`src/rtl/a0_trace_fifo.sv`:
```
// Trace capture of the CPU a0 register: each enabled change of a0 is stored with a
// free-running cycle stamp in a first-word-fall-through FIFO drained by valid/ready.
module a0_trace_fifo #(
  parameter int unsigned DataWidth  = 32,
  parameter int unsigned Depth      = 16,
  parameter int unsigned StampWidth = 16
) (
  input  logic                         clk,
  input  logic                         rst,
  input  logic                         en_i,
  input  logic                         clear_i,
  input  logic [DataWidth-1:0]         a0_i,
  output logic                         out_valid_o,
  input  logic                         out_ready_i,
  output logic [DataWidth-1:0]         out_data_o,
  output logic [StampWidth-1:0]        out_stamp_o,
  output logic [$clog2(Depth):0]       count_o,
  output logic                         full_o,
  output logic                         empty_o,
  output logic [15:0]                  dropped_o
);

  localparam int unsigned PtrW = $clog2(Depth);
  localparam int unsigned CntW = PtrW + 1;

  logic [DataWidth-1:0]  mem_data_q  [Depth];
  logic [StampWidth-1:0] mem_stamp_q [Depth];

  logic [PtrW-1:0]       wr_ptr_q, wr_ptr_d;
  logic [PtrW-1:0]       rd_ptr_q, rd_ptr_d;
  logic [CntW-1:0]       count_q, count_d;
  logic                  full_q, full_d;
  logic                  empty_q, empty_d;
  logic [15:0]           dropped_q, dropped_d;
  logic [DataWidth-1:0]  last_a0_q, last_a0_d;
  logic [StampWidth-1:0] stamp_q, stamp_d;

  logic pop, change, push, drop;

  // A full FIFO still accepts an event when the head leaves in the same cycle.
  assign pop    = out_ready_i && !empty_q;
  assign change = en_i && (a0_i != last_a0_q);
  assign push   = change && (!full_q || pop);
  assign drop   = change && full_q && !pop;

  always_comb begin
    wr_ptr_d  = wr_ptr_q;
    rd_ptr_d  = rd_ptr_q;
    count_d   = count_q;
    dropped_d = dropped_q;
    last_a0_d = last_a0_q;
    stamp_d   = stamp_q + StampWidth'(1);

    if (push) wr_ptr_d = wr_ptr_q + PtrW'(1);
    if (pop)  rd_ptr_d = rd_ptr_q + PtrW'(1);
    if (push && !pop) begin
      count_d = count_q + CntW'(1);
    end else if (pop && !push) begin
      count_d = count_q - CntW'(1);
    end
    if (drop && (dropped_q != 16'hFFFF)) dropped_d = dropped_q + 16'd1;
    if (en_i) last_a0_d = a0_i;

    if (clear_i) begin
      wr_ptr_d  = '0;
      rd_ptr_d  = '0;
      count_d   = '0;
      dropped_d = '0;
      last_a0_d = '0;
      stamp_d   = '0;
    end

    full_d  = (count_d == CntW'(Depth));
    empty_d = (count_d == '0);
  end

  always_ff @(posedge clk or posedge rst) begin
    if (rst) begin
      wr_ptr_q  <= '0;
      rd_ptr_q  <= '0;
      count_q   <= '0;
      full_q    <= 1'b0;
      empty_q   <= 1'b1;
      dropped_q <= '0;
      last_a0_q <= '0;
      stamp_q   <= '0;
    end else begin
      wr_ptr_q  <= wr_ptr_d;
      rd_ptr_q  <= rd_ptr_d;
      count_q   <= count_d;
      full_q    <= full_d;
      empty_q   <= empty_d;
      dropped_q <= dropped_d;
      last_a0_q <= last_a0_d;
      stamp_q   <= stamp_d;
    end
  end

  always_ff @(posedge clk) begin
    if (push && !clear_i) begin
      mem_data_q[wr_ptr_q]  <= a0_i;
      mem_stamp_q[wr_ptr_q] <= stamp_q;
    end
  end

  // Head is driven from registered state only; out_ready_i never reaches these outputs.
  assign out_valid_o = !empty_q;
  assign out_data_o  = empty_q ? '0 : mem_data_q[rd_ptr_q];
  assign out_stamp_o = empty_q ? '0 : mem_stamp_q[rd_ptr_q];
  assign count_o     = count_q;
  assign full_o      = full_q;
  assign empty_o     = empty_q;
  assign dropped_o   = dropped_q;

endmodule
```
`config.mk`:
```
export PLATFORM = ihp-sg13g2
export DESIGN_NAME = a0_trace_fifo
export DESIGN_NICKNAME = d
export VERILOG_FILES = /design/src/rtl/a0_trace_fifo.sv
export SDC_FILE = /design/constraint.sdc
export NUM_CORES = 1
export LEC_CHECK = 0
export ABC_AREA = 1
export BUFFER_PORTS_ARGS = -buffer_cell sg13g2_buf_1
export CAP_MARGIN = 15
export CORE_ASPECT_RATIO = 1.75
export CORE_MARGIN = 20
export CORE_UTILIZATION = 55
export DETAILED_ROUTE_END_ITERATION = 8
export PLACE_DENSITY = 0.89
export SLEW_MARGIN = 20
export SYNTH_ARGS = -nofsm -noshare
export SYNTH_HDL_FRONTEND = slang
export SYNTH_SLANG_ARGS = --single-unit
```
`constraint.sdc`:
```
create_clock -name clk -period 1.83 [get_ports clk]
set_clock_uncertainty 0.15 [all_clocks]
set_input_delay 0.0915 -clock clk [delete_from_list [all_inputs] [get_ports clk]]
set_output_delay 0.0915 -clock clk [all_outputs]
set_load 0.01 [all_outputs]
```
==> run_results.csv, run 1 <==
group,metric,value,unit
place,port_buffers,108,
route,vias_per_cell,8.11,
place,dp_hpwl,129000,um
timing,hold_viol_final,0,
route,wl_per_cell,49.8,um
grt,grt_pass1_wl,360000,um
floorplan,start_util,55.8,%
cells_and_area,instances_no_fill,6114,
clock_network,cts_root_buf,"buf_16",
clock_network,cts_made_buffers,123,
setup_path,worstPathMaxFanout,8,
yosys,muxShareOfSynthArea,0,%
yosys,yosys.area.top_type,"dfrbpq_1",
status,violations,"max-fanout violations, negative setup slack",
timing,tightest_slew,0.470,ns
floorplan,pin_count,109,
yosys,synthTopCellsByArea,"dfrbpq_1 57%, o21ai_1 10%, nand2_1 10%",
timing,drv_fanout,1,
yosys,synth_common_cells,"1,003 x nand2_1, 847 x dfrbpq_1, 810 x o21ai_1",
run,max-cap-violations,0,
setup_path,reg2reg_depth,17,
yosys,synth_xor_area_share,0.596,%
floorplan,rows,126,
hold_path,holdPathEnd,"dropped_o[2]",
route,wl_metal3,106000,um
timing,fin_ws,-0.843,ns
yosys,synth_ff_type,"dfrbpq_1",
floorplan,core,131000,um2
clock_network,cts.htree.levels,4,
yosys,synth_top_area_share,56.8,%
timing,fin_crit_sh,146,%
grt,grt_max_degree,17,
timing,finalSetupTns,-496.14,ns
floorplan,dieWidth,316,um
place,dp.cells,5778,
setup_path,r2r_slack,-0.84,ns
timing,slew_viol_final,0,
yosys,synth-simple-area-share,22.8,%
power_and_ir_drop,ir_worst_vdd,12400,uV
route,ant_nets,0,
cells_and_area,fin_nets,6146,
yosys,yosysWarnings,1,
clock_network,cts_sinks,847,
yosys,ys_seq_area_share,56.8,%
timing,relSlewSlack,81.3,%
floorplan,die_area,165000,um2
route,routed_wl,305000,um
status,outcome,"finished with violations",
timing,max_clock_freq,374,MHz
yosys,syn_area,73100,um2
timing,rsz0062_at_grt,"yes",
route,drt-metal2-wl,114000,um
hold_path,min_delay_path_depth,5,
yosys,syn_inst,4468,
route,wl_metal4,80600,um
setup_path,reg2reg_to,"mem_data_q[5][19]",
place,dp_slack,-1.02,ns
clock_network,path_clk_slew,0.03,ns
hold_path,hold_path.class,"input pin to flop",
setup_path,cp-start-kind,"flop",
grt,antenna_found_initial,0,
clock_network,clkLatencyLatePin,0.36,ns
power_and_ir_drop,p_leak,3000,nW
timing,setup_violations,848,
place,gp_congestion,0.494,
route,dr.pass1.iters,8,
route,drc,0,
cells_and_area,fillers,3543,
clock_network,cts_tree,"built",
yosys,synth.distinct_cells,32,
grt,gr-total-overflow,0,
route,vias,49559,
floorplan,taps,0,
power_and_ir_drop,power_density,500,nW/um2
setup_path,endpoint_kind,"flop",
grt,grt_pass1_vias,42449,
cells_and_area,fin_util,78.3,%
yosys,synth_comb_area_leader,"simple AND/OR/NAND/NOR gates",
setup_path,reg2reg_from,"last_a0_q[29]",
floorplan,die_h,522,um
timing,period_needed,2.67,ns
cells_and_area,design_area,103000,um2
setup_path,critPathKind,"flop to flop",
yosys,synth.avg_cell_area,16.4,um2
grt,track_usage,19.3,%
cells_and_area,drive_above_1_share,18.3,%
setup_path,worstPathRequired,1.88,ns
yosys,synth-compound-area-share,13.4,%
cells_and_area,n_antenna_cell,0,
clock_network,clock_path_buffers,3,
place,placed_area,85900,um2
cells_and_area,synthToLayoutAreaGrowth,40.3,%
hold_path,holdCritStartpoint,"clear_i",
setup_path,worstPathArrival,2.72,ns
yosys,synth-seq-cells,847,
route,drt_iter0_markers,8659,
yosys,yosysMostFrequentCell,"nand2_1",
-- power by group --
part | internal (mW) | total, mW | switching [mW]
Sequential | 26.8 | 27.6 | 0.796
Clock | 10.2 | 16.7 | 6.43
Combinational | 2.30 | 6.96 | 4.66
Total | 39.3 | 51.2 | 11.9
-- cell type report --
| class | count | area [um2] | area share, % |
|---|---|---|---|
| flip-flops and latches | 847 | 41500 | 40.5 |
| multi-input cells | 3135 | 28300 | 27.6 |
| tie cells | 768 | 5570 | 5.44 |
| clock buffers | 129 | 5850 | 5.71 |
| clock inverters | 1 | 5.44 | 0.00531 |
| repair buffers | 1145 | 20900 | 20.3 |
| inverters | 89 | 508 | 0.495 |
-- worst max-delay path: stages (launching register included) --
cell	delay (ns)
dfrbpq_1	0.23
xnor2_1	0.24
nand2_2	0.11
nor2_1	0.06
buf_2	0.08
nand2_1	0.05
nor2_2	0.08
nand2_2	0.07
nand3_1	0.15
nor2_2	0.14
inv_2	0.06
nor3_2	0.28
nand2_2	0.19
buf_1	0.15
buf_8	0.12
buf_16	0.09
buf_16	0.08
o21ai_1	0.17
-- worst max path at each step --
stage | from | end | slack [ns] | cells past startpoint
after floorplan | rst | count_o[0] | 0.009 | 1
after global placement | a0_i[21] | mem_data_q[2][13] | -0.88 | 16
after global routing | last_a0_q[29] | mem_stamp_q[5][14] | -0.90 | 16
final | last_a0_q[29] | mem_data_q[5][19] | -0.84 | 17
after detailed placement | a0_i[21] | mem_stamp_q[2][1] | -1.02 | 17
after CTS | last_a0_q[26] | mem_data_q[12][23] | -0.42 | 16
-- kinds of logic after synthesis --
logic type             after synthesis
AND/OR/NAND/NOR                   2040
buffers and inverters              485
XOR/XNOR                            30
AO/OA/AOI/OAI                     1065
flip-flops                         847
other                                1
-- per-stage QoR --
step	total power [mW]	hold slack [ns]
6_report	51.2	0.0583
3_5_place_dp	32.4	0.128
4_1_cts	48.6	0.0141
3_3_place_gp	32.2	0.123
5_1_grt	51.6	0.0264
2_1_floorplan	30.3	0.0961
-- registers in the layout (all words and copies together) (netlist names), 4 cells and up --
signal       cells
mem_data_q     512
mem_stamp_q    256
last_a0_q       32
dropped_o       16
stamp_q         16
count_o          5
rd_ptr_q         4
wr_ptr_q         4
-- layout by cell type (no fill, tap or decap), types with 15 or more instances in the layout --
cell	Yosys	routed
a22oi_1	62	62
nor3_1	26	26
o21ai_1	810	810
buf_16	0	358
nand3_1	500	500
xnor2_1	29	29
buf_8	51	188
nand2b_1	384	384
buf_1	225	557
nand2_1	1003	650
nor2_1	64	57
buf_4	48	40
tiehi	1	768
inv_1	82	79
nand2_2	31	384
nor2_2	8	15
dfrbpq_1	847	843
dlygate4sd3_1	0	31
buf_2	72	100
a21oi_1	192	186
-- metal layers --
metal | global-route usage [%] | vias up | part of all wire, %
Metal5 | 0.148 | - | 1.2
Metal1 | - | 18178 | -
Metal2 | 47.6 | 22862 | 37
Metal3 | 24.3 | 7873 | 35
Metal4 | 8.34 | 646 | 26
-- what timing repair did --
item,in CTS,in global routing
setup buffers,82,122
endpoints found under the hold margin,109,1
gates resized for setup,494,503
pin swaps,11,25
endpoints found under the setup margin,845,849
hold buffers,30,1
No activity file was read; power rests on OpenSTA's default activity.
==> run 2: changes to the inputs <==
--- a/config.mk
+++ b/config.mk
@@ -8,9 +8,11 @@
 export ABC_AREA = 1
 export BUFFER_PORTS_ARGS = -buffer_cell sg13g2_buf_1
 export CAP_MARGIN = 15
+export CELL_PAD_IN_SITES_DETAIL_PLACEMENT = 0
+export CELL_PAD_IN_SITES_GLOBAL_PLACEMENT = 1
 export CORE_ASPECT_RATIO = 1.75
 export CORE_MARGIN = 20
-export CORE_UTILIZATION = 55
+export CORE_UTILIZATION = 45
 export DETAILED_ROUTE_END_ITERATION = 8
 export PLACE_DENSITY = 0.89
 export SLEW_MARGIN = 20
==> run_results.csv, run 2 (synthesized netlist as in run 1, its figures left out) <==
group,metric,value,unit
status,outcome,"finished with violations",
status,violations,"max-fanout violations, negative setup slack",
timing,relSlewSlack,85.0,%
clock_network,clock_path_buffers,3,
route,wl_per_cell,31.1,um
floorplan,pin_count,109,
clock_network,cts_tree,"built",
floorplan,start_util,45.4,%
clock_network,cts_root_buf,"buf_16",
clock_network,cts.htree.levels,4,
route,drt_iter0_markers,2675,
place,placed_area,86500,um2
floorplan,die_h,573,um
floorplan,rows,140,
route,wl_metal4,15000,um
timing,setup_violations,838,
cells_and_area,fin_util,63.4,%
route,ant_nets,0,
place,gp_congestion,0.484,
route,routed_wl,189000,um
setup_path,worstPathMaxFanout,6,
cells_and_area,final_cell_mix,"843 x dfrbpq_1, 825 x nand2_1, 810 x o21ai_1",
cells_and_area,top_register,"mem_data_q",
cells_and_area,fin_nets,6121,
clock_network,path_clk_slew,0.03,ns
setup_path,critPathKind,"flop to flop",
setup_path,max_stage_delay,0.20,ns
cells_and_area,final_common_cell,"dfrbpq_1",
timing,fin_crit_sh,123,%
timing,tightest_slew,0.376,ns
cells_and_area,fillers,7367,
grt,gr-total-overflow,0,
timing,drv_fanout,1,
grt,antenna_found_initial,0,
power_and_ir_drop,power_density,479,nW/um2
grt,track_usage,11.4,%
cells_and_area,design_area,102000,um2
floorplan,dieWidth,345,um
hold_path,hold_path.class,"input pin to flop",
place,port_buffers,108,
setup_path,worstPathArrival,2.35,ns
cells_and_area,largest_reg_flops,512,
floorplan,taps,0,
route,drt-metal2-wl,98700,um
timing,fin_ws,-0.429,ns
route,vias,37405,
timing,hold_viol_final,0,
setup_path,endpoint_kind,"flop",
floorplan,core,161000,um2
cells_and_area,drive_above_1_share,16.0,%
setup_path,crit_path_top_delay_cell,"xnor2_1",
run,max-cap-violations,0,
clock_network,clkLatencyLatePin,0.37,ns
setup_path,worstPathRequired,1.92,ns
place,dp_hpwl,129000,um
grt,grt_pass1_wl,263000,um
route,wl_metal3,75600,um
route,drc,0,
route,dr.pass1.iters,5,
clock_network,cts_made_buffers,123,
setup_path,worstPathCellList,"xnor2_1, nand2_1, nor2_1, nand2_1, nor2_2, buf_8, nand2_2, nand3_1, nor2_2, nand2_2, nor2_2, nand2_2, buf_8, buf_16, buf_16, buf_1, buf_8, o21ai_1",
timing,max_clock_freq,443,MHz
grt,grt_max_degree,17,
floorplan,die_area,198000,um2
timing,rsz0062_at_grt,"yes",
cells_and_area,largestRegisters,"mem_data_q: 512 flops, mem_stamp_q: 256 flops, last_a0_q: 32 flops",
power_and_ir_drop,p_leak,4610,nW
power_and_ir_drop,ir_worst_vdd,17500,uV
route,vias_per_cell,6.14,
clock_network,cts_sinks,847,
cells_and_area,synthToLayoutAreaGrowth,39.7,%
setup_path,cp-start-kind,"flop",
timing,slew_viol_final,0,
timing,period_needed,2.26,ns
cells_and_area,n_antenna_cell,0,
grt,grt_pass1_vias,35304,
[run 2: final timing paths]
path / startpoint / end / slack [ns] / cells after the start
setup / recovery: last_a0_q[14] / mem_data_q[14][16] / -0.43 / 18
hold / removal: a0_i[31] / mem_data_q[1][31] / 0.08 / 4
setup reg to reg: last_a0_q[14] / mem_data_q[14][16] / -0.43 / 18
hold reg to reg: mem_data_q[5][3] / mem_data_q[5][3] / 0.13 / 2
max in group asynchronous: rst / rd_ptr_q[1] / 0.76 / 6
min in group asynchronous: rst / last_a0_q[22] / 0.38 / 4
[run 2: critical path: cells and delay by family, from the launching register on]
family / cells / cell delay (ns)
flip-flops: 1 / 0.18
AO/OA/AOI/OAI: 1 / 0.08
XOR/XNOR: 1 / 0.20
AND/OR/NAND/NOR: 10 / 1.02
buffers and inverters: 6 / 0.51
[run 2: cell type report]
cell class / count / area, um2 / area share (%)
Clock buffer: 129 / 5850 / 5.73
Clock inverter: 1 / 5.44 / 0.00533
Inverter: 89 / 519 / 0.508
Multi-Input combinational cell: 3135 / 27700 / 27.1
Sequential cell: 847 / 41500 / 40.6
Tie cell: 768 / 5570 / 5.46
Timing Repair Buffer: 1120 / 21000 / 20.5
[run 2: through the flow]
step / std cells / setup TNS, ns / hold slack [ns] / power (mW) / setup WS [ns]
2_1_floorplan: 5235 / 0 / 0.0961 / 30.3 / 0.00940
3_3_place_gp: 5783 / -490.52 / 0.123 / 32.4 / -0.771
3_5_place_dp: 5786 / -472.07 / 0.127 / 32.5 / -0.874
4_1_cts: 6026 / -166.16 / 0.00199 / 48.4 / -0.291
5_1_grt: 6089 / -343.68 / 0.0432 / 50.2 / -0.545
6_report: 6089 / -222.76 / 0.0794 / 48.9 / -0.429
[run 2: timing repair]
action / in CTS / in global routing
hold endpoints to repair: 142 / 1
setup buffers: 77 / 73
hold buffers: 36 / 1
pin swaps: 25 / 37
gates resized for setup: 448 / 379
gates cloned: 0 / 0
endpoints found under the setup margin: 843 / 846
[run 2: where the power goes]
| group | internal (mW) | total [mW] | switching [mW] |
|---|---|---|---|
| Combinational | 2.41 | 5.84 | 3.43 |
| Sequential | 26.8 | 27.3 | 0.491 |
| Clock | 10.2 | 15.8 | 5.58 |
| Total | 39.4 | 48.9 | 9.50 |
[run 2: metal layers]
metal,part of all wire (%),track usage (%)
Metal3,40,17.1
Metal5,0.067,0
Metal4,7.9,0.736
Metal2,52,29.0
